This design was run with a modified .lib file in place of the original IHP SG13G2 PDK's. Gate delays, capacitances and power were changed (see the excerpt below), so these are not the results of the original IHP SG13G2. The PDK's .lef, .gds and wire RC files are unchanged.

### config.mk
export PLATFORM = ihp-sg13g2
export DESIGN_NAME = shared_reg_arbiter
export DESIGN_NICKNAME = d
export VERILOG_FILES = /design/src/rtl/shared_reg_arbiter.sv
export SDC_FILE = /design/constraint.sdc
export NUM_CORES = 1
export LEC_CHECK = 0
export BUFFER_PORTS_ARGS = -buffer_cell sg13g2_buf_4
export CAP_MARGIN = 30
export CORE_UTILIZATION = 45
export DETAILED_ROUTE_END_ITERATION = 6
export LIB_FILES = /design/modified/sg13g2_stdcell_typ_1p20V_25C.lib
export PLACE_DENSITY = 0.77
export RECOVER_POWER = 50
export SLEW_MARGIN = 25
export SYNTH_ARGS = -nofsm -noshare
export SYNTH_HDL_FRONTEND = slang
export SYNTH_SLANG_ARGS = --single-unit
### constraint.sdc
create_clock -name clk -period 1.5 [get_ports clk]
set_clock_uncertainty 0.15 [all_clocks]
set_input_delay 0.225 -clock clk [delete_from_list [all_inputs] [get_ports clk]]
set_output_delay 0.225 -clock clk [all_outputs]
set_load 0.005 [all_outputs]
### src/rtl/shared_reg_arbiter.sv
// shared_reg_arbiter
//   Round-robin arbiter and write sequencer for a single shared DW-bit register.
//   One requester owns the register at a time. Ownership is capped at MAX_HOLD
//   cycles while someone else is waiting. Only the owner's writes land in Q.
module shared_reg_arbiter #(
    parameter int N_REQ    = 4,
    parameter int DW       = 8,
    parameter int MAX_HOLD = 4,
    localparam int IW      = (N_REQ > 1) ? $clog2(N_REQ) : 1,
    localparam int HW      = $clog2(MAX_HOLD + 1)
) (
    input  logic                clk,
    input  logic                rst,
    input  logic [N_REQ-1:0]    req,
    input  logic [N_REQ-1:0]    wr_en,
    input  logic [N_REQ*DW-1:0] wr_data,
    output logic [N_REQ-1:0]    gnt,
    output logic [DW-1:0]       Q,
    output logic [DW-1:0]       Q_bar,
    output logic                busy,
    output logic [IW-1:0]       owner_id
);

    localparam logic [0:0] IDLE = 1'b0;
    localparam logic [0:0] OWN  = 1'b1;

    logic [0:0]    state;
    logic [IW-1:0] rr_ptr;
    logic [HW-1:0] hold_cnt;

    logic [N_REQ-1:0] others_req;
    logic [IW-1:0]    next_ptr;
    logic             hold_full;
    logic             release_now;
    logic             idle_found;
    logic [IW-1:0]    idle_idx;
    logic             rel_found;
    logic [IW-1:0]    rel_idx;
    logic [DW-1:0]    owner_data;

    // First set bit of vec, scanning ptr, ptr+1, ... modulo N_REQ.
    // The loop runs downward so the lowest offset overwrites any later hit.
    function automatic logic [IW:0] rr_pick(input logic [N_REQ-1:0] vec,
                                            input logic [IW-1:0]    ptr);
        logic [IW:0] res;
        int          idx;
        res = '0;
        for (int k = N_REQ - 1; k >= 0; k--) begin
            idx = (int'(ptr) + k) % N_REQ;
            if (vec[IW'(idx)]) res = {1'b1, IW'(idx)};
        end
        return res;
    endfunction

    assign busy  = (state == OWN);
    assign Q_bar = ~Q;

    // Arbitration decisions for the coming edge.
    // NOTE: every signal driven here gets a value on every path, so no latch is inferred.
    always_comb begin
        others_req  = req & ~gnt;
        next_ptr    = (owner_id == IW'(N_REQ - 1)) ? '0 : owner_id + 1'b1;
        hold_full   = (hold_cnt == HW'(MAX_HOLD));
        release_now = !req[owner_id] || (hold_full && (|others_req));
        {idle_found, idle_idx} = rr_pick(req, rr_ptr);
        // The departing owner is masked, so the scan from owner+1 never picks it again.
        {rel_found, rel_idx}   = rr_pick(others_req, next_ptr);
        owner_data  = wr_data[owner_id*DW +: DW];
    end

    // Ownership FSM, round-robin pointer, hold counter and register commit.
    // NOTE: all state here uses non-blocking assignments, so every register
    //       sees the pre-edge values of its neighbours.
    always_ff @(posedge clk) begin
        if (rst) begin
            state    <= IDLE;
            gnt      <= '0;
            owner_id <= '0;
            rr_ptr   <= '0;
            hold_cnt <= '0;
            Q        <= '0;
        end else begin
            // gnt is one-hot, so owner_id selects the only requester allowed
            // to write. A final write on the release cycle still lands.
            if (|(gnt & wr_en)) Q <= owner_data;

            case (state)
                IDLE: begin
                    if (idle_found) begin
                        state    <= OWN;
                        gnt      <= N_REQ'(1) << idle_idx;
                        owner_id <= idle_idx;
                        hold_cnt <= HW'(1);
                    end
                end
                default: begin
                    if (release_now) begin
                        rr_ptr <= next_ptr;
                        if (rel_found) begin
                            // Direct hand-off to the next requester with no idle gap.
                            gnt      <= N_REQ'(1) << rel_idx;
                            owner_id <= rel_idx;
                            hold_cnt <= HW'(1);
                        end else begin
                            state    <= IDLE;
                            gnt      <= '0;
                            owner_id <= '0;
                            hold_cnt <= '0;
                        end
                    end else if (!hold_full) begin
                        hold_cnt <= hold_cnt + 1'b1;
                    end
                end
            endcase
        end
    end

endmodule

### ihp-sg13g2_excerpts/config.mk
# Some lines of ihp-sg13g2/config.mk
# A value set with ?= is a default, which the design's own settings replace.
export DONT_USE_CELLS += \
sg13g2_lgcp_1 \
sg13g2_sighold \
sg13g2_slgcp_1 \
sg13g2_dfrbp_2
export IO_PLACER_V ?= Metal2
export IO_PLACER_H ?= Metal3
export MIN_ROUTING_LAYER    ?= Metal2
export MAX_ROUTING_LAYER    ?= Metal5
### ihp-sg13g2_excerpts/tech.lef
# Some lines of ihp-sg13g2/lef/sg13g2_tech.lef
LAYER Metal1
  TYPE ROUTING ;
  DIRECTION HORIZONTAL ;
  PITCH 0.42 ;
  WIDTH 0.16 ;
END Metal1
LAYER Metal2
  TYPE ROUTING ;
  DIRECTION VERTICAL ;
  PITCH 0.48 ;
  WIDTH 0.20 ;
END Metal2
LAYER Metal3
  TYPE ROUTING ;
  DIRECTION HORIZONTAL ;
  PITCH 0.42 ;
  WIDTH 0.20 ;
END Metal3
LAYER Metal4
  TYPE ROUTING ;
  DIRECTION VERTICAL ;
  PITCH 0.48 ;
  WIDTH 0.20 ;
END Metal4
LAYER Metal5
  TYPE ROUTING ;
  DIRECTION HORIZONTAL ;
  PITCH 0.42 ;
  WIDTH 0.20 ;
END Metal5
# Some lines of ihp-sg13g2/lef/sg13g2_stdcell.lef
SITE CoreSite
  CLASS CORE ;
  SIZE 0.48 BY 3.78 ;
END CoreSite
### ihp-sg13g2_excerpts/setRC.tcl
# Some lines of ihp-sg13g2/setRC.tcl
# kohm/um and pF/um, for estimates until the routed wires are extracted.
set_layer_rc -layer Metal2 -resistance 2.53519E-03 -capacitance 1.69121E-04
set_layer_rc -layer Metal3 -resistance 1.54329E-03 -capacitance 1.82832E-04
set_layer_rc -layer Metal4 -resistance 6.31424E-04 -capacitance 1.66454E-04
set_layer_rc -layer Metal5 -resistance 6.84051E-04 -capacitance 8.57431E-05
set_wire_rc -signal -resistance 2.07259E-03 -capacitance 1.73072E-04
set_wire_rc -clock -resistance 2.48603E-03 -capacitance 1.44812E-04
### ihp-sg13g2_excerpts/modified/cells.lib
/* modified .lib (not the original values) */
/* An excerpt, not the whole library; the values are the modified ones that the flow read. It holds,
   for a selection of cell families, the type with the most total area after synthesis of run 1. It
   also covers part of the worst setup path after synthesis of run 1. Some of that path's arcs have
   their delay table, with only the index points near the path's slews and loads. Of an arc's
   conditions, only those that set its delay on the path are kept. Further tables are examples, with
   their first few index points only. Everything else is left out. */
/* /design/modified/sg13g2_stdcell_typ_1p20V_25C.lib (modified) */
library (sg13g2_stdcell_typ_1p20V_25C) {
  delay_model : table_lookup;
  capacitive_load_unit (1,pf);
  leakage_power_unit : "1pW";
  time_unit : "1ns";
  voltage_unit : "1V";
  nom_voltage : 1.2;
  power_lut_template (POWER_7x7ds1) {
    variable_1 : input_transition_time;
    variable_2 : total_output_net_capacitance;
  }
  lu_table_template (TIMING_DELAY_7x7ds1) {
    variable_1 : input_net_transition;
    variable_2 : total_output_net_capacitance;
  }
  power_lut_template (passive_POWER_7x1ds1) {
    variable_1 : input_transition_time;
  }
  cell (sg13g2_a21oi_1) {
    area : 9.072;
    cell_leakage_power : 56.0937;
    pin (Y) {
      direction : "output";
      function : "!((A1*A2)+B1)";
      internal_power () {
        related_pin : "B1";
        rise_power (POWER_7x7ds1) {
          index_1 ("0.0186, 0.0966, 0.174");
          index_2 ("0.001, 0.0234, 0.039");
          values ( \
            "0.00262369, 0.00314717, 0.00309888", \
            "0.00255414, 0.00285601, 0.0029122", \
            "0.00273431, 0.00276645, 0.00283607" \
          );
        }
      }
    }
    pin (A1) {
      direction : "input";
      capacitance : 0.00213988;
    }
    pin (A2) {
      direction : "input";
      capacitance : 0.00216514;
    }
    pin (B1) {
      direction : "input";
      capacitance : 0.00204359;
    }
  }
  cell (sg13g2_a21oi_2) {
    area : 14.5152;
    pin (Y) {
      direction : "output";
      function : "!((A1*A2)+B1)";
      timing () {
        related_pin : "A2";
        timing_sense : negative_unate;
        timing_type : combinational;
        cell_rise (TIMING_DELAY_7x7ds1) {
          index_1 ("0.0186, 0.0966");
          index_2 ("0.001, 0.0468");
          values ( \
            "0.0606845, 0.22101", \
            "0.0934728, 0.260439" \
          );
        }
      }
    }
    pin (A1) {
      direction : "input";
      capacitance : 0.00412726;
    }
    pin (A2) {
      direction : "input";
      capacitance : 0.004317;
    }
    pin (B1) {
      direction : "input";
      capacitance : 0.00400448;
    }
  }
  cell (sg13g2_and2_1) {
    area : 9.072;
    cell_leakage_power : 48.1635;
    pin (X) {
      direction : "output";
      function : "(A*B)";
      timing () {
        related_pin : "A";
        timing_sense : positive_unate;
        timing_type : combinational;
        cell_rise (TIMING_DELAY_7x7ds1) {
          index_1 ("0.0186, 0.0966, 0.174");
          index_2 ("0.001, 0.0234, 0.039");
          values ( \
            "0.0636456, 0.129679, 0.171634", \
            "0.0945477, 0.161515, 0.203397", \
            "0.114827, 0.182587, 0.224686" \
          );
        }
      }
    }
    pin (A) {
      direction : "input";
      capacitance : 0.00188149;
    }
    pin (B) {
      direction : "input";
      capacitance : 0.00187673;
    }
  }
  cell (sg13g2_buf_2) {
    area : 9.072;
    cell_leakage_power : 116.189;
    pin (X) {
      direction : "output";
      function : "A";
    }
    pin (A) {
      direction : "input";
      capacitance : 0.0021216;
    }
  }
  cell (sg13g2_buf_8) {
    area : 23.5872;
    pin (X) {
      direction : "output";
      function : "A";
      timing () {
        related_pin : "A";
        timing_sense : positive_unate;
        timing_type : combinational;
        cell_rise (TIMING_DELAY_7x7ds1) {
          index_1 ("0.0186, 0.0966");
          index_2 ("0.001, 0.1872, 0.312");
          values ( \
            "0.0888339, 0.20465, 0.274399", \
            "0.148949, 0.266635, 0.336147" \
          );
        }
      }
    }
    pin (A) {
      direction : "input";
      capacitance : 0.00693828;
    }
  }
  cell (sg13g2_dfrbpq_1) {
    area : 48.9888;
    cell_leakage_power : 250.153;
    pin (Q) {
      direction : "output";
      function : "IQ";
      timing () {
        related_pin : "CLK";
        timing_sense : non_unate;
        timing_type : rising_edge;
        cell_rise (TIMING_DELAY_7x7ds1) {
          index_1 ("0.0186, 0.0966, 0.174");
          index_2 ("0.001, 0.0234, 0.039");
          values ( \
            "0.239157, 0.338981, 0.405254", \
            "0.296641, 0.397344, 0.463795", \
            "0.335915, 0.436433, 0.502867" \
          );
        }
      }
    }
    pin (CLK) {
      direction : "input";
      capacitance : 0.00207726;
      internal_power () {
        rise_power (passive_POWER_7x1ds1) {
          index_1 ("0.0186, 0.0966");
          values ( \
            "0.0164597, 0.0158841" \
          );
        }
      }
    }
    pin (D) {
      direction : "input";
      capacitance : 0.00106471;
    }
    pin (RESET_B) {
      direction : "input";
      capacitance : 0.00381499;
    }
    ff (IQ,IQN) {
      clear : "RESET_B'";
      clocked_on : "CLK";
      next_state : "D";
    }
  }
  cell (sg13g2_inv_1) {
    area : 5.4432;
    cell_leakage_power : 25.2013;
    pin (Y) {
      direction : "output";
      function : "!(A)";
    }
    pin (A) {
      direction : "input";
      capacitance : 0.0030395;
    }
  }
  cell (sg13g2_inv_2) {
    area : 7.2576;
    pin (Y) {
      direction : "output";
      function : "!(A)";
      timing () {
        related_pin : "A";
        timing_sense : negative_unate;
        timing_type : combinational;
        cell_rise (TIMING_DELAY_7x7ds1) {
          index_1 ("0.0186, 0.0966, 0.174");
          index_2 ("0.001, 0.0468");
          values ( \
            "0.0160936, 0.0758719", \
            "0.0302971, 0.114044", \
            "0.0371939, 0.144095" \
          );
        }
      }
    }
    pin (A) {
      direction : "input";
      capacitance : 0.00601537;
    }
  }
  cell (sg13g2_mux4_1) {
    area : 38.1024;
    cell_leakage_power : 325.483;
    pin (X) {
      direction : "output";
      function : "(A0*(!S0*!S1))+(A1*(S0*!S1))+(A2*(!S0*S1))+(A3*(S0*S1))";
      timing () {
        related_pin : "S0";
        timing_sense : negative_unate;
        timing_type : combinational;
        when : "(A2 * !A3 * S1)";
        cell_fall (TIMING_DELAY_7x7ds1) {
          index_1 ("0.0186, 0.0966, 0.174");
          index_2 ("0.001, 0.0234");
          values ( \
            "0.264976, 0.375059", \
            "0.318822, 0.428714", \
            "0.353172, 0.462944" \
          );
        }
      }
      internal_power () {
        related_pin : "S1";
        rise_power (POWER_7x7ds1) {
          index_1 ("0.0186, 0.0966");
          index_2 ("0.001, 0.0234, 0.039");
          values ( \
            "0.00624663, 0.00649796, 0.00653635", \
            "0.00649309, 0.00679751, 0.0068175" \
          );
        }
      }
    }
    pin (A0) {
      direction : "input";
      capacitance : 0.00211462;
    }
    pin (A1) {
      direction : "input";
      capacitance : 0.0020974;
    }
    pin (A2) {
      direction : "input";
      capacitance : 0.0021136;
    }
    pin (A3) {
      direction : "input";
      capacitance : 0.00216054;
    }
    pin (S0) {
      direction : "input";
      capacitance : 0.00626907;
    }
    pin (S1) {
      direction : "input";
      capacitance : 0.00381372;
    }
  }
  cell (sg13g2_nand2_1) {
    area : 7.2576;
    cell_leakage_power : 36.5605;
    pin (Y) {
      direction : "output";
      function : "!(A*B)";
      timing () {
        related_pin : "A";
        timing_sense : negative_unate;
        timing_type : combinational;
        cell_rise (TIMING_DELAY_7x7ds1) {
          index_1 ("0.0186, 0.0966");
          index_2 ("0.001, 0.0234");
          values ( \
            "0.0306693, 0.117261", \
            "0.0590026, 0.174843" \
          );
        }
      }
    }
    pin (A) {
      direction : "input";
      capacitance : 0.00277049;
    }
    pin (B) {
      direction : "input";
      capacitance : 0.002859;
    }
  }
  cell (sg13g2_nor2_1) {
    area : 7.2576;
    cell_leakage_power : 33.1694;
    pin (Y) {
      direction : "output";
      function : "!(A+B)";
    }
    pin (A) {
      direction : "input";
      capacitance : 0.00325353;
    }
    pin (B) {
      direction : "input";
      capacitance : 0.00312339;
    }
  }
  cell (sg13g2_nor3_2) {
    area : 16.3296;
    pin (Y) {
      direction : "output";
      function : "!(A+B+C)";
      timing () {
        related_pin : "B";
        timing_sense : negative_unate;
        timing_type : combinational;
        cell_rise (TIMING_DELAY_7x7ds1) {
          index_1 ("0.0186, 0.0966");
          index_2 ("0.001, 0.0468");
          values ( \
            "0.102869, 0.428338", \
            "0.141897, 0.474596" \
          );
        }
      }
    }
    pin (A) {
      direction : "input";
      capacitance : 0.00616287;
    }
    pin (B) {
      direction : "input";
      capacitance : 0.00615443;
    }
    pin (C) {
      direction : "input";
      capacitance : 0.00596188;
    }
  }
  cell (sg13g2_o21ai_1) {
    area : 9.072;
    cell_leakage_power : 59.5208;
    pin (Y) {
      direction : "output";
      function : "!((A1+A2)*B1)";
      timing () {
        related_pin : "A1";
        timing_sense : negative_unate;
        timing_type : combinational;
        cell_rise (TIMING_DELAY_7x7ds1) {
          index_1 ("0.0186, 0.0966, 0.174");
          index_2 ("0.001, 0.0234, 0.039");
          values ( \
            "0.0942465, 0.315314, 0.466687", \
            "0.134441, 0.361005, 0.512778", \
            "0.160576, 0.400109, 0.552437" \
          );
        }
      }
    }
    pin (A1) {
      direction : "input";
      capacitance : 0.00360756;
    }
    pin (A2) {
      direction : "input";
      capacitance : 0.00357444;
    }
    pin (B1) {
      direction : "input";
      capacitance : 0.0034343;
    }
  }
  cell (sg13g2_or2_1) {
    area : 9.072;
    cell_leakage_power : 45.958;
    pin (X) {
      direction : "output";
      function : "(A+B)";
      timing () {
        related_pin : "A";
        timing_sense : positive_unate;
        timing_type : combinational;
        cell_rise (TIMING_DELAY_7x7ds1) {
          index_1 ("0.0186, 0.0966");
          index_2 ("0.001, 0.0234, 0.039");
          values ( \
            "0.0636944, 0.138245, 0.187325", \
            "0.105689, 0.180832, 0.229971" \
          );
        }
      }
    }
    pin (A) {
      direction : "input";
      capacitance : 0.00227125;
    }
    pin (B) {
      direction : "input";
      capacitance : 0.00211335;
    }
  }
  cell (sg13g2_tiehi) {
    area : 7.2576;
    cell_leakage_power : 30.1944;
    pin (L_HI) {
      direction : "output";
      function : "1";
    }
  }
  cell (sg13g2_xnor2_1) {
    area : 14.5152;
    cell_leakage_power : 134.389;
    pin (Y) {
      direction : "output";
      function : "!(A^B)";
      timing () {
        related_pin : "A";
        timing_sense : non_unate;
        timing_type : combinational;
        cell_rise (TIMING_DELAY_7x7ds1) {
          index_1 ("0.0186, 0.0966");
          index_2 ("0.001, 0.0234");
          values ( \
            "0.0495005, 0.169638", \
            "0.0745634, 0.198911" \
          );
        }
      }
    }
    pin (A) {
      direction : "input";
      capacitance : 0.0053407;
    }
    pin (B) {
      direction : "input";
      capacitance : 0.00483389;
    }
  }
}
# results with the modified .lib
Word-level counts from Yosys, hierarchy flattened
Index checks and enable logic that the tools add are counted.
{"block": "word_totals", "word_cells": 95, "reg_bits": 20, "out_inout_bits": 23, "in_bits": 42}
{"block": "op_classes", "muxes": 52, "n_shift": 3, "magnitude_cmp": 9, "n_reduce_logical": 9, "add_sub_neg": 8, "bitwise_logic": 4, "n_eq_ne": 4}
{"op": "2-to-1 mux 3 bit", "n": 12}
{"op": "< comparator 2 x 4 -> 1 bit (second input constant)", "n": 8}
{"op": "indexed part select 32 x 6 -> 8 bit", "n": 1}
{"op": "2-to-1 mux 1 bit", "n": 22}
{"op": "binary-select mux 1 bit (select 2 bit)", "n": 9}
{"op": "2-to-1 mux 4 bit", "n": 4}
{"op": "2-to-1 mux 2 bit", "n": 5}
{"op": "adder 2 bit (second input constant)", "n": 4}
{"op": "bitwise AND 4 bit", "n": 2}
{"op": "NOT 8 bit", "n": 1}
{"op": "OR reduction 4 bit", "n": 2}
{"op": "<< shifter 1 x 2 -> 4 bit (first input constant)", "n": 2}
{"op": "adder 2 x 1 -> 2 bit (second input constant)", "n": 3}
{"op": "AND reduction 2 bit", "n": 3}
{"op": "NOT 4 bit", "n": 1}
{"op": "adder 3 x 1 -> 3 bit (second input constant)", "n": 1}
{"op": "equality test 3 bit (second input constant)", "n": 1}
{"op": "< comparator 2 x 3 -> 1 bit (second input constant)", "n": 1}
{"op": "!= test 3 x 2 -> 1 bit (second input constant)", "n": 1}
{"op": "equality test 2 bit (second input constant)", "n": 1}
{"op": "!= test 2 x 1 -> 1 bit (second input constant)", "n": 1}
{"op": "nonzero test 2 bit", "n": 1}
{"op": "logical AND 1 bit", "n": 1}
{"op": "logical NOT 1 bit", "n": 1}
{"op": "logical OR 1 bit", "n": 1}

Logic depth before layout (Yosys ltp)
Gate-level depths: netlist of run 1.
{"block": "logic_depth", "word_depth": 14, "depth_mapped": 7, "ltp_nobuf": 6}

Worst setup path after synthesis of run 1
OpenSTA, ideal clock, no wires.
{"block": "synth_path", "path_type": "register -> register", "startpoint": "register owner_id[0]", "endpoint": "register owner_id[1]", "slack_ns": -0.148, "synth_period_minus_slack_ns": 1.648, "setup_ns": 0.209, "stages_incl_launch_ff": 8, "t_required_ns": 1.141, "arrival_ns": 1.289, "n_path_buf": 1, "cell_sequence": "dfrbpq_1 > buf_8 > mux4_1 > inv_2 > a21oi_2 > a21oi_2 > nor2_2 > nor3_2"}
{"block": "synth_via", "elab_chain_cells": 13, "elab_cells_between_ends": 31, "classes_between": "4 x add/sub; 2 x eq/ne; 22 x mux; 3 x reduce/logical"}
{"item": "start, declared", "line_no": "21", "text": "output logic [IW-1:0] owner_id"}
{"item": "start signal, assigned", "line_no": "92", "text": "owner_id <= idle_idx;"}
{"item": "start signal, assigned", "line_no": "102", "text": "owner_id <= rel_idx;"}
{"item": "adder 2 x 1 -> 2 bit / equality test 2 bit (equally long branches)", "line_no": "62", "text": "next_ptr = (owner_id == IW'(N_REQ - 1)) ? '0 : owner_id + 1'b1;"}
{"item": "2-to-1 mux 2 bit", "line_no": "62"}
{"item": "adder 2 bit", "line_no": "49", "text": "idx = (int'(ptr) + k) % N_REQ;"}
{"item": "binary-select mux 1 bit (select 2 bit)", "line_no": "50", "text": "if (vec[IW'(idx)]) res = {1'b1, IW'(idx)};"}
{"item": "2-to-1 mux 1 bit (implied by the code) (2 in series)", "line_no": "50"}
{"item": "2-to-1 mux 3 bit (4 in series)", "line_no": "50"}
{"item": "2-to-1 mux 2 bit", "line_no": "99", "text": "if (rel_found) begin"}
{"item": "2-to-1 mux 2 bit", "line_no": "97", "text": "if (release_now) begin"}
{"item": "2-to-1 mux 2 bit", "line_no": "87", "text": "case (state)"}
Several ways; a longest one is shown, not always the timed one. The select of a mux whose other input is x is not followed.
A chain may end at the register's enable or synchronous reset.

Worst setup path after layout of run 1
{"block": "layout_path", "startpoint": "register gnt[0]", "endpoint": "register owner_id[1]"}
{"block": "layout_via", "elab_chain_cells": 12, "elab_cells_between_ends": 26, "classes_between": "1 x eq/ne; 19 x mux; 2 x bitwise; 4 x reduce/logical"}
{"item": "start, declared", "line_no": "17", "text": "output logic [N_REQ-1:0] gnt,"}
{"item": "start signal, assigned", "line_no": "91", "text": "gnt <= N_REQ'(1) << idle_idx;"}
{"item": "start signal, assigned", "line_no": "101", "text": "gnt <= N_REQ'(1) << rel_idx;"}
{"item": "NOT 4 bit (*)", "line_no": "61", "text": "others_req = req & ~gnt;"}
{"item": "bitwise AND 4 bit (*)", "line_no": "61"}
{"item": "binary-select mux 1 bit (select 2 bit)", "line_no": "50"}
{"item": "2-to-1 mux 1 bit (implied by the code) (2 in series)", "line_no": "50"}
{"item": "2-to-1 mux 3 bit (4 in series)", "line_no": "50"}
{"item": "2-to-1 mux 2 bit", "line_no": "99"}
{"item": "2-to-1 mux 2 bit", "line_no": "97"}
{"item": "2-to-1 mux 2 bit", "line_no": "87"}
Every way passes the cells marked *; elsewhere a longest branch is shown, timed or not. The select of a mux whose other input is x is not followed.

Use of the excerpt's cells after synthesis of run 1
{"lib_cell": "dfrbpq_1", "n": 20, "total_area_um2": 979.8}
{"lib_cell": "mux4_1", "n": 9, "total_area_um2": 342.9}
{"lib_cell": "a21oi_1", "n": 20, "total_area_um2": 181.4}
{"lib_cell": "o21ai_1", "n": 13, "total_area_um2": 117.9}
{"lib_cell": "nand2_1", "n": 14, "total_area_um2": 101.6}
{"lib_cell": "inv_1", "n": 15, "total_area_um2": 81.6}
{"lib_cell": "and2_1", "n": 4, "total_area_um2": 36.3}
{"lib_cell": "buf_2", "n": 4, "total_area_um2": 36.3}
{"lib_cell": "nor2_1", "n": 5, "total_area_um2": 36.3}
{"lib_cell": "nor3_2", "n": 2, "total_area_um2": 32.7}
{"lib_cell": "a21oi_2", "n": 2, "total_area_um2": 29.0}
{"lib_cell": "buf_8", "n": 1, "total_area_um2": 23.6}
{"lib_cell": "or2_1", "n": 2, "total_area_um2": 18.1}
{"lib_cell": "xnor2_1", "n": 1, "total_area_um2": 14.5}
{"lib_cell": "inv_2", "n": 1, "total_area_um2": 7.3}
{"lib_cell": "tiehi", "n": 1, "total_area_um2": 7.3}
{"lib_cell": "other types (15)", "n": 53, "total_area_um2": 560.4}
{"lib_cell": "total", "n": 167, "total_area_um2": 2607.0}

Cell delays on the worst setup path before layout of run 1
OpenSTA, ideal clock, no wires.
{"block": "synth_path_start", "path_type": "register -> register", "launch_clock_arrival_ns": 0.0000}
{"lib_cell": "dfrbpq_1", "arc": "CLK->Q", "edges": "rise->rise", "input_transition_ns": 0.0000, "output_load_pF": 0.0120, "cell_delay_ns": 0.2746}
{"lib_cell": "buf_8", "arc": "A->X", "edges": "rise->rise", "input_transition_ns": 0.0912, "output_load_pF": 0.0246, "cell_delay_ns": 0.1597}
{"lib_cell": "mux4_1", "arc": "S0->X", "edges": "rise->fall", "input_transition_ns": 0.0462, "output_load_pF": 0.0111, "cell_delay_ns": 0.3335}
{"lib_cell": "inv_2", "arc": "A->Y", "edges": "fall->rise", "input_transition_ns": 0.0860, "output_load_pF": 0.0079, "cell_delay_ns": 0.0404}
{"lib_cell": "a21oi_2", "arc": "B1->Y", "edges": "rise->fall", "input_transition_ns": 0.0323, "output_load_pF": 0.0102, "cell_delay_ns": 0.0419}
{"lib_cell": "a21oi_2", "arc": "A2->Y", "edges": "fall->rise", "input_transition_ns": 0.0756, "output_load_pF": 0.0333, "cell_delay_ns": 0.2012}
{"lib_cell": "nor2_2", "arc": "B->Y", "edges": "rise->fall", "input_transition_ns": 0.1997, "output_load_pF": 0.0062, "cell_delay_ns": 0.1055}
{"lib_cell": "nor3_2", "arc": "B->Y", "edges": "fall->rise", "input_transition_ns": 0.0759, "output_load_pF": 0.0011, "cell_delay_ns": 0.1320}
{"block": "synth_path_end", "arrival_ns": 1.2888, "t_required_ns": 1.1408, "slack_ns": -0.1479}

# results with the modified .lib
==> impl_summary.log, run 1 <==
INFO  metric worst_hold_slack = 0.03857 ns
INFO  metric postSynthCellCount = 167
INFO  metric setup_total_negative_slack = -2.123 ns
INFO  metric worst_path_dominant_cell_family = simple AND/OR/NAND/NOR gates
INFO  metric n_antenna_cell = 0
INFO  metric postPlaceCellArea = 3950 um^2
INFO  metric worstReg2RegStart = gnt[0]
INFO  metric design.portCount = 65
INFO  metric pre_cts_slack = -0.2337 ns
INFO  metric seq_area_frac_synth = 37.58%
INFO  metric grt_overflow = 0
INFO  metric min_path_cells = 2
INFO  metric detail-route-antenna-nets = 0
INFO  metric power_leakage = 62.21 nW
INFO  metric area_growth = 63.19%
INFO  metric timing.fmax = 569.1 MHz
INFO  metric fp-row-count = 19
INFO  metric grt_setup_unrepaired = true
INFO  metric failed_checks = negative setup slack
INFO  metric critical_path_cell_count = 6
INFO  metric p_sw_share = 19.43%
INFO  metric fp.dieH = 111.1 um
INFO  metric transition_at_the_pin_with_the_smallest_max_transition_slack = 0.2794 ns
INFO  metric number_of_setup_violations_in_the_final_report = 13
INFO  metric p_switching = 409.9 uW
INFO  metric worst_ir_drop_vdd = 4.208 mV
INFO  metric layout_setup_ws = -0.2571 ns
INFO  metric timing_worst_setup_path_type = reg -> reg
INFO  metric layout.nets = 342
INFO  metric holdBufCountCts = 0
INFO  metric synth.yosys.warnings = 1
INFO  metric htreeDepth = 2
INFO  metric taps = 0
INFO  metric critical_path.endpoint_type = flip-flop
INFO  metric hold_viol = 0
INFO  metric synth_comb_area_leader = simple AND/OR/NAND/NOR gates
INFO  metric synthSimpleGateAreaFrac = 22.13%
INFO  metric final_cell_mix = buf_4 (59), buf_1 (39), tiehi (20)
INFO  metric critical-path-max-stage-delay = 0.31 ns
INFO  metric drc_errors = 0
INFO  metric synth_top_cells_by_area = dfrbpq_1 (38%), mux4_1 (13%), a21oi_1 (7.0%)
INFO  metric utilization = 78.11%
INFO  metric outcome = finished, violations left
INFO  metric cts_sinks = 20
INFO  metric worstPathCellList = nand2b_1 -> nand4_1 -> a21oi_2 -> a21o_1 -> nor3_2 -> nor3_2
INFO  metric place.gp.congestion = 0.4972
INFO  metric number_of_max_fanout_violations_in_the_final_report = 0
INFO  metric cts_tree = built
INFO  metric final_design_area_no_fill = 4255 um^2
INFO  metric final.period_utilization = 117.1%
INFO  metric ctsLongestPathBuffers = 2
INFO  metric seqPwrFrac = 59.1%
INFO  metric cell_total_after_placement = 289
INFO  metric hpwl = 5890 um
INFO  metric power_total = 2.110 mW
INFO  metric slew_headroom = 88.86%
INFO  metric timing.critical_path.required = 1.43 ns
INFO  metric avgViaCountPerCell = 5.558
INFO  metric placement.io_buffers = 64
INFO  metric grt_pass1_wl = 10990 um
INFO  metric cell_internal_pwr = 1.700 mW
INFO  metric final-max-slew-violation-count = 0
INFO  metric clk-insertion-delay-late = 0.31 ns
INFO  metric synthXorXnorAreaFrac = 0.5568%
INFO  metric antenna_found_initial = 0
INFO  metric first_global_vias = 1608
INFO  metric clock_power_share = 11.0%
INFO  metric initial_utilization = 47.87%
INFO  metric core = 5447 um^2
INFO  metric data_arrival_time_of_the_critical_path = 1.69 ns
INFO  metric die_area = 12350 um^2
INFO  metric layout.cells.most_common = buf_4
INFO  metric mappedNetlistArea = 2607 um^2
INFO  metric r2r-end = owner_id[1]
INFO  metric clk_pin_slew_worst_paths = 0.07 ns
INFO  metric dr.first_iter.drc_count = 91
INFO  metric worstHoldEndpoint = hold_cnt[0]
INFO  metric r2r.worst_path.cells = 6
INFO  metric min_path_type = in -> reg
INFO  metric cp-start-kind = flip-flop
INFO  metric max-cap-violations = 0
INFO  metric final_layout_size_suffix_gt1_share = 32.56%
INFO  metric final_cells = 301
INFO  metric cts_buffers = 5
INFO  metric comb_power_share = 29.8%
INFO  metric power.density_cell_area = 495.8 nW/um^2
INFO  metric crit_path_top_delay_cell = dfrbpq_2
INFO  metric drt-wirelength-per-cell = 23.92 um
INFO  metric hold_path_startpoint = rst
INFO  metric grt_start_max_net_pins = 9
INFO  metric post_synth_mux_area_share = 14.55%
INFO  metric globalRouteTotalUtil = 8.112%
INFO  metric critical_path.n_buffers_inverters = 0
INFO  metric dr_total_vias = 1673
INFO  metric yosys_register_bits = 20
INFO  metric cell_with_the_most_instances_on_the_worst_path = nor3_2
INFO  metric ctsRootBufferMaster = buf_4
INFO  metric setup.reg_to_reg.worst_slack = -0.26 ns
INFO  metric die_width = 111.1 um
INFO  metric fin_crit = 1.757 ns
INFO  metric syn-mean-instance-area = 15.61 um^2
INFO  metric synth_compound_gate_area_share = 18.08%
INFO  metric timing.critical_path.fanout_max = 4
INFO  metric drt-pass1-iter-count = 4
INFO  metric yosysUniqueCellTypes = 31
INFO  metric synth_largest_area_cell = dfrbpq_1
INFO  metric synth.top_cell.area_share = 37.58%
INFO  metric totalWireLength = 7199 um
what timing repair did:
action                     in CTS  in global routing
gates resized for setup        27                  6
pin swaps                      12                 10
cloned                          0                  0
setup endpoints to repair      21                 23
setup buffers                   5                  5
final cells by class:
type                    count  area [um^2]
tie cells                  20        145.2
repair buffers            116         1459
inverters                  16        88.91
fillers                   223         1192
multi-input cells         121         1479
clock buffers               8        94.35
flip-flops and latches     20        988.8
worst max path at each step:
stage / endpoint / startpoint / slack (ns)
detailed placement: owner_id[1] / req[3] / -0.23
global route: owner_id[1] / owner_id[0] / -0.35
global placement: owner_id[1] / req[3] / -0.15
floorplan: rr_ptr[0] / owner_id[0] / -0.12
finish: owner_id[1] / gnt[0] / -0.26
CTS: gnt[1] / owner_id[0] / -0.18
registers in the layout, indices dropped and copies added (netlist names):
name / flops
Q: 8
gnt: 4
hold_cnt: 3
owner_id: 2
rr_ptr: 2
busy: 1
synth_stat cells, drive strengths merged:
master	number
a221oi	2
buf	9
and3	2
mux4	9
nand4	2
nor2b	4
a22oi	7
nor4	1
mux2	2
dfrbpq	20
nand3b	1
xnor2	1
nand2b	7
nor2	8
tiehi	1
nand3	10
a21oi	22
nand2	15
nor3	6
a21o	3
and2	4
or2	2
o21ai	13
inv	16
kinds of logic after synthesis:
family                    after synthesis
xor gates and xnor gates                1
other                                   1
buffers and inverters                  25
AOI/OAI and AO/OA                      47
muxes                                  11
DFF                                    20
and+or+nand+nor                        62
metal layers:
layer   vias up  track usage [%]  routed length [um]
Metal1      868                -                   -
Metal2      752            20.96                3674
Metal4        0                0                 247
Metal5        -                0                   0
Metal3       53            12.54                3277
power groups by stage:
stage / sequential, mW / combinational, mW / clock (mW)
after floorplan: 1.26 / 0.307 / 0
after global placement: 1.26 / 0.559 / 0
after detailed placement: 1.26 / 0.568 / 0
after CTS: 1.25 / 0.611 / 0.238
after global routing: 1.25 / 0.682 / 0.264
final: 1.25 / 0.629 / 0.233
No activity file was read; power rests on OpenSTA's default activity.
==> run 2: changes to the inputs <==
--- a/config.mk
+++ b/config.mk
@@ -10,7 +10,7 @@
 export CORE_UTILIZATION = 45
 export DETAILED_ROUTE_END_ITERATION = 6
 export LIB_FILES = /design/modified/sg13g2_stdcell_typ_1p20V_25C.lib
-export PLACE_DENSITY = 0.77
+export PLACE_DENSITY = 0.75
 export RECOVER_POWER = 50
 export SLEW_MARGIN = 25
 export SYNTH_ARGS = -nofsm -noshare
# results with the modified .lib
==> run 2 against run 1 <==
Net effect: the flow still finishes with violations (negative setup slack); combinational power rose by 3%; routed wire length rose by 6.2%; first-iteration DRC count rose by 43%; non-clock buffer count fell by 2; setup slack improved by 0.019 ns; clock power barely moved; flip-flop and latch count did not move; sequential power barely moved; register-to-register slack improved by 0.02 ns; largest cell class unchanged; largest power group unchanged.
==> impl_summary.log, run 2 (synthesis gave the netlist of run 1 again) <==
INFO  metric drt-wirelength-per-cell = 25.56 um (was 23.92 um)
INFO  metric crit_path_top_delay_cell = dfrbpq_2 (unchanged)
INFO  metric final_cell_mix = buf_4 (59), buf_1 (32), tiehi (20) (was buf_4 (59), buf_1 (39), tiehi (20))
INFO  metric taps = 0 (unchanged)
INFO  metric crit_end = gnt[3] (was owner_id[1])
INFO  metric failed_checks = negative setup slack (unchanged)
INFO  metric avgViaCountPerCell = 5.632 (was 5.558)
INFO  metric hpwl = 6356 um (was 5890 um)
INFO  metric ctsLongestPathBuffers = 2 (unchanged)
INFO  metric utilization = 78.31% (was 78.11%)
INFO  metric r2r-end = gnt[3] (was owner_id[1])
INFO  metric cts_buffers = 5 (unchanged)
INFO  metric power.density_cell_area = 499.3 nW/um^2 (was 495.8 nW/um^2)
INFO  metric fp.dieH = 111.1 um (unchanged)
INFO  metric outcome = finished, violations left (unchanged)
INFO  metric layout_setup_ws = -0.2383 ns (was -0.2571 ns)
INFO  metric critical_path_cell_count = 7 (was 6)
INFO  metric critical-path-max-stage-delay = 0.31 ns (about the same)
INFO  metric min_path_type = in -> reg (unchanged)
INFO  metric largest-register = Q (unchanged)
INFO  metric pre_cts_slack = -0.2580 ns (was -0.2337 ns)
INFO  metric top_regs = Q x8, gnt x4, hold_cnt x3 (unchanged)
INFO  metric layout_filler_cell_count = 232 (was 223)
INFO  metric worstPathCellList = nand2b_1 -> nand4_1 -> a21oi_2 -> a21oi_2 -> buf_8 -> o21ai_1 -> a21oi_2 (was nand2b_1 -> nand4_1 -> a21oi_2 -> a21o_1 -> nor3_2 -> nor3_2)
INFO  metric layout.cells.most_common = buf_4 (unchanged)
INFO  metric setup.reg_to_reg.worst_slack = -0.24 ns (was -0.26 ns)
INFO  metric place.gp.congestion = 0.4804 (was 0.4972)
INFO  metric clk-insertion-delay-late = 0.32 ns (was 0.31 ns)
INFO  metric r2r.worst_path.cells = 7 (was 6)
INFO  metric setup.worst_path.start = gnt[1] (was gnt[0])
INFO  metric antenna_found_initial = 0 (unchanged)
INFO  metric final.period_utilization = 115.9% (was 117.1%)
INFO  metric grt_setup_unrepaired = true (unchanged)
INFO  metric globalRouteTotalUtil = 8.740% (was 8.112%)
INFO  metric initial_utilization = 47.87% (unchanged)
INFO  metric dr_total_vias = 1684 (was 1673)
INFO  metric fin_crit = 1.738 ns (was 1.757 ns)
INFO  metric totalWireLength = 7642 um (was 7199 um)
INFO  metric timing.critical_path.required = 1.49 ns (was 1.43 ns)
INFO  metric final-max-slew-violation-count = 0 (unchanged)
INFO  metric drt-pass1-iter-count = 4 (unchanged)
INFO  metric max-cap-violations = 0 (unchanged)
INFO  metric fp-row-count = 19 (unchanged)
INFO  metric htreeDepth = 2 (unchanged)
INFO  metric core = 5447 um^2 (unchanged)
INFO  metric final_design_area_no_fill = 4266 um^2 (was 4255 um^2)
INFO  metric grt_overflow = 0 (unchanged)
INFO  metric slew_headroom = 86.85% (was 88.86%)
INFO  metric cp-start-kind = flip-flop (unchanged)
INFO  metric power_total = 2.130 mW (was 2.110 mW)
INFO  metric cell_with_the_most_instances_on_the_worst_path = a21oi_2 (was nor3_2)
INFO  metric transition_at_the_pin_with_the_smallest_max_transition_slack = 0.3298 ns (was 0.2794 ns)
INFO  metric worstReg2RegStart = gnt[1] (was gnt[0])
INFO  metric drc_errors = 0 (unchanged)
INFO  metric grt_start_max_net_pins = 9 (unchanged)
INFO  metric critical_path.n_buffers_inverters = 1 (was 0)
INFO  metric worst_ir_drop_vdd = 13.07 mV (was 4.208 mV)
INFO  metric cts_sinks = 20 (unchanged)
INFO  metric design.portCount = 65 (unchanged)
INFO  metric ctsRootBufferMaster = buf_4 (unchanged)
INFO  metric area_growth = 63.60% (was 63.19%)
INFO  metric die_width = 111.1 um (unchanged)
INFO  metric worst_path_dominant_cell_family = compound AO/OA/AOI/OAI gates (was simple AND/OR/NAND/NOR gates)
INFO  metric die_area = 12350 um^2 (unchanged)
INFO  metric n_antenna_cell = 0 (unchanged)
INFO  metric cts_tree = built (unchanged)
INFO  metric number_of_max_fanout_violations_in_the_final_report = 0 (unchanged)
INFO  metric data_arrival_time_of_the_critical_path = 1.73 ns (was 1.69 ns)
INFO  metric timing.critical_path.fanout_max = 4 (unchanged)
INFO  metric first_global_vias = 1724 (was 1608)
INFO  metric detail-route-antenna-nets = 0 (unchanged)
INFO  metric postPlaceCellArea = 3932 um^2 (was 3950 um^2)
INFO  metric number_of_setup_violations_in_the_final_report = 12 (was 13)
INFO  metric power_leakage = 60.91 nW (was 62.21 nW)
INFO  metric largest_register_ffs = 8 (unchanged)
INFO  metric layout.nets = 340 (was 342)
INFO  metric timing.fmax = 575.3 MHz (was 569.1 MHz)
INFO  metric grt_pass1_wl = 11650 um (was 10990 um)
INFO  metric final_layout_size_suffix_gt1_share = 33.78% (was 32.56%)
INFO  metric dr.first_iter.drc_count = 130 (was 91)
INFO  metric clk_pin_slew_worst_paths = 0.07 ns (about the same)
INFO  metric timing_worst_setup_path_type = reg -> reg (unchanged)
INFO  metric hold_viol = 0 (unchanged)
INFO  metric critical_path.endpoint_type = flip-flop (unchanged)
INFO  metric placement.io_buffers = 64 (unchanged)
-- run 2: worst register-to-register path, stage delays in order (launching register included) --
cell	delay, ns
dfrbpq_2	0.31
nand2b_1	0.12
nand4_1	0.25
a21oi_2	0.19
a21oi_2	0.14
buf_8	0.18
o21ai_1	0.14
a21oi_2	0.07
-- run 2: stage by stage --
| step | cells | hold slack, ns | TNS [ns] |
|---|---|---|---|
| after floorplan | 186 | 0.2896 | -0.7958 |
| after global placement | 286 | 0.2963 | -2.483 |
| after detailed placement | 286 | 0.3166 | -3.355 |
| after CTS | 298 | 0.01302 | -1.063 |
| after global routing | 299 | 0.2439 | -3.985 |
| final | 299 | 0.2669 | -2.171 |
-- run 2: worst min path at each step --
stage,start,end,cells after the start
floorplan,hold_cnt[2],hold_cnt[2],2
global placement,Q[3],Q[3],2
detailed placement,Q[3],Q[3],2
CTS,rst,rr_ptr[1],2
global route,wr_data[5],Q[5],4
finish,wr_data[5],Q[5],4
-- run 2: what timing repair did --
item / 4_1_cts / 5_1_grt
resized for setup: 25 / 10
endpoints found under the setup margin: 23 / 22
pin swaps: 8 / 2
endpoints found under the hold margin: 0 / 1
setup buffers: 4 / 1
hold buffers: 0 / 1
gates cloned: 0 / 0
-- run 2: layout make-up --
| cell class | count | area, um^2 | share of cell area [%] |
|---|---|---|---|
| Multi-Input combinational cell | 121 | 1482 | 34.75 |
| Timing Repair Buffer | 114 | 1468 | 34.41 |
| Sequential cell | 20 | 987.0 | 23.14 |
| Tie cell | 20 | 145.2 | 3.403 |
| Clock buffer | 8 | 94.35 | 2.212 |
| Inverter | 16 | 88.91 | 2.084 |
-- run 2: power breakdown --
group	switching, mW	total, mW	internal, mW
clock network	0.112	0.235	0.122
logic	0.274	0.646	0.372
registers	0.0350	1.25	1.21
total	0.422	2.13	1.71
-- run 2: per-layer routing --
layer / global-route usage (%) / vias up / routed length [um]
Metal1: - / 863 / -
Metal3: 12.42 / 68 / 3031
Metal5: 0 / - / 29
Metal4: 0.4667 / 3 / 417
Metal2: 23.57 / 750 / 4163
==> run 3: changes to the inputs <==
--- a/config.mk
+++ b/config.mk
@@ -12,6 +12,7 @@
 export LIB_FILES = /design/modified/sg13g2_stdcell_typ_1p20V_25C.lib
 export PLACE_DENSITY = 0.75
 export RECOVER_POWER = 50
+export SETUP_SLACK_MARGIN = 0.1
 export SLEW_MARGIN = 25
 export SYNTH_ARGS = -nofsm -noshare
 export SYNTH_HDL_FRONTEND = slang
# results with the modified .lib
==> run 3 against run 2 <==
Net effect: the flow still finishes with violations (negative setup slack); final cell count rose by 1.0%; setup slack got worse by 0.0017 ns; first-iteration DRC count fell by 2.3%; core utilization rose by 1.9 points; via count fell by 0.71%; largest power group unchanged; highest routed layer is now Metal4.
==> impl_summary.log, run 3 (synthesis gave the netlist of run 1 again) <==
INFO  metric outcome = finished, violations left (unchanged)
INFO  metric failed_checks = negative setup slack (unchanged)
INFO  metric area_growth = 67.64% (was 63.60%)
INFO  metric cts_buffers = 5 (unchanged)
INFO  metric max-cap-violations = 0 (unchanged)
INFO  metric avgViaCountPerCell = 5.536 (was 5.632)
INFO  metric top_regs = Q x8, gnt x4, hold_cnt x3 (unchanged)
INFO  metric layout.nets = 343 (was 340)
INFO  metric place.gp.congestion = 0.4977 (was 0.4804)
INFO  metric cp-start-kind = flip-flop (unchanged)
INFO  metric clk-insertion-delay-late = 0.32 ns (about the same)
INFO  metric clk_pin_slew_worst_paths = 0.07 ns (about the same)
INFO  metric taps = 0 (unchanged)
INFO  metric dr.first_iter.drc_count = 127 (was 130)
INFO  metric globalRouteTotalUtil = 8.372% (was 8.740%)
INFO  metric utilization = 80.25% (was 78.31%)
INFO  metric setup_total_negative_slack = -2.085 ns (was -2.171 ns)
INFO  metric transition_at_the_pin_with_the_smallest_max_transition_slack = 0.3065 ns (was 0.3298 ns)
INFO  metric n_antenna_cell = 0 (unchanged)
INFO  metric number_of_setup_violations_in_the_final_report = 12 (unchanged)
INFO  metric timing.critical_path.fanout_max = 7 (was 4)
INFO  metric critical_path.endpoint_type = flip-flop (unchanged)
INFO  metric layout_filler_cell_count = 215 (was 232)
INFO  metric ctsLongestPathBuffers = 2 (unchanged)
INFO  metric power_total = 2.132 mW (was 2.130 mW)
INFO  metric initial_utilization = 47.87% (unchanged)
INFO  metric r2r.worst_path.cells = 7 (unchanged)
INFO  metric htreeDepth = 2 (unchanged)
INFO  metric grt_overflow = 0 (unchanged)
INFO  metric drt-pass1-iter-count = 4 (unchanged)
INFO  metric data_arrival_time_of_the_critical_path = 1.71 ns (was 1.73 ns)
INFO  metric final_cell_mix = buf_4 (55), buf_1 (39), tiehi (20) (was buf_4 (59), buf_1 (32), tiehi (20))
INFO  metric placement.io_buffers = 64 (unchanged)
INFO  metric final.period_utilization = 116.0% (was 115.9%)
INFO  metric layout.cells.most_common = buf_4 (unchanged)
INFO  metric final-max-slew-violation-count = 0 (unchanged)
INFO  metric final_layout_size_suffix_gt1_share = 31.79% (was 33.78%)
INFO  metric postPlaceCellArea = 3925 um^2 (was 3932 um^2)
INFO  metric die_area = 12350 um^2 (unchanged)
INFO  metric metal4_wirelength = 182 um (was 417 um)
INFO  metric core = 5447 um^2 (unchanged)
INFO  metric ctsRootBufferMaster = buf_4 (unchanged)
INFO  metric detail-route-antenna-nets = 0 (unchanged)
INFO  metric antenna_found_initial = 0 (unchanged)
INFO  metric routed_wire_length_on_metal3 = 3156 um (was 3031 um)
INFO  metric timing_worst_setup_path_type = reg -> reg (unchanged)
INFO  metric dr_total_vias = 1672 (was 1684)
INFO  metric drt-wirelength-per-cell = 24.44 um (was 25.56 um)
INFO  metric design.portCount = 65 (unchanged)
INFO  metric slew_headroom = 87.78% (was 86.85%)
INFO  metric timing.critical_path.required = 1.47 ns (was 1.49 ns)
INFO  metric grt_setup_unrepaired = true (unchanged)
INFO  metric grt_start_max_net_pins = 9 (unchanged)
INFO  metric worst_ir_drop_vdd = 5.322 mV (was 13.07 mV)
INFO  metric timing.fmax = 574.7 MHz (was 575.3 MHz)
INFO  metric ff_latch_area = 985.2 um^2 (was 987.0 um^2)
INFO  metric power.density_cell_area = 487.8 nW/um^2 (was 499.3 nW/um^2)
INFO  metric hpwl = 6096 um (was 6356 um)
INFO  metric hold_viol = 0 (unchanged)
INFO  metric highest-signal-layer = Metal4 (was Metal5)
INFO  metric cts_sinks = 20 (unchanged)
INFO  metric largest-register = Q (unchanged)
INFO  metric largest_register_ffs = 8 (unchanged)
INFO  metric number_of_max_fanout_violations_in_the_final_report = 0 (unchanged)
INFO  metric power_leakage = 60.22 nW (was 60.91 nW)
INFO  metric first_global_vias = 1743 (was 1724)
INFO  metric grt_pass1_wl = 11370 um (was 11650 um)
INFO  metric layout_setup_ws = -0.2400 ns (was -0.2383 ns)
INFO  metric die_width = 111.1 um (unchanged)
INFO  metric fp.dieH = 111.1 um (unchanged)
INFO  metric wl_metal2 = 4041 um (was 4163 um)
INFO  metric totalWireLength = 7380 um (was 7642 um)
INFO  metric fin_crit = 1.740 ns (was 1.738 ns)
INFO  metric cts_tree = built (unchanged)
INFO  metric drc_errors = 0 (unchanged)
INFO  metric final_design_area_no_fill = 4371 um^2 (was 4266 um^2)
INFO  metric min_path_cells = 2 (was 4)
INFO  metric fp-row-count = 19 (unchanged)
INFO  metric worst_hold_slack = 0.03392 ns (was 0.2669 ns)
INFO  metric min_path_type = in -> reg (unchanged)
INFO  metric multi_input_area = 1482 um^2 (unchanged)
[run 3: cell type report]
cell class | count | share of cell area, %
repair buffers | 117 | 36.03
multi-input cells | 121 | 33.91
flip-flops and latches | 20 | 22.54
tie cells | 20 | 3.321
clock buffers | 8 | 2.159
inverters | 16 | 2.034
[run 3: worst max-delay path, cell delays in order (launching register included)]
cell,delay (ns)
dfrbpq_1,0.30
nand2b_1,0.13
nand4_1,0.28
a21oi_2,0.17
a21oi_2,0.16
buf_2,0.19
o21ai_1,0.12
a21oi_1,0.06
[run 3: repair_timing]
| item | in CTS | in global routing |
|---|---|---|
| endpoints found under the setup margin | 23 | 25 |
| setup buffers | 9 | 0 |
| hold buffers | 0 | 0 |
| pin swaps | 4 | 0 |
| resized for setup | 30 | 9 |
[run 3: power by group]
group	switching [mW]	internal, mW	total [mW]
sequential	0.0307	1.21	1.24
combinational	0.268	0.386	0.654
clock	0.114	0.122	0.236
[run 3: final timing paths]
kind	start	to	slack (ns)
min	rst	hold_cnt[0]	0.03
max	gnt[2]	gnt[0]	-0.24
min reg2reg	Q[0]	Q[0]	0.32
max reg2reg	gnt[2]	gnt[0]	-0.24
[run 3: metal layers]
| metal | global-route usage (%) | vias to the layer above |
|---|---|---|
| Metal1 | - | 870 |
| Metal5 | 0 | - |
| Metal4 | 0 | 0 |
| Metal2 | 22.05 | 756 |
| Metal3 | 12.62 | 46 |
[run 3: per-stage QoR]
stage          worst slack (ns)  std cells
6_report                -0.2400        302
5_1_grt                 -0.3764        302
4_1_cts                 -0.1858        302
3_5_place_dp            -0.3358        286
3_3_place_gp            -0.2381        286
2_1_floorplan           -0.1217        186
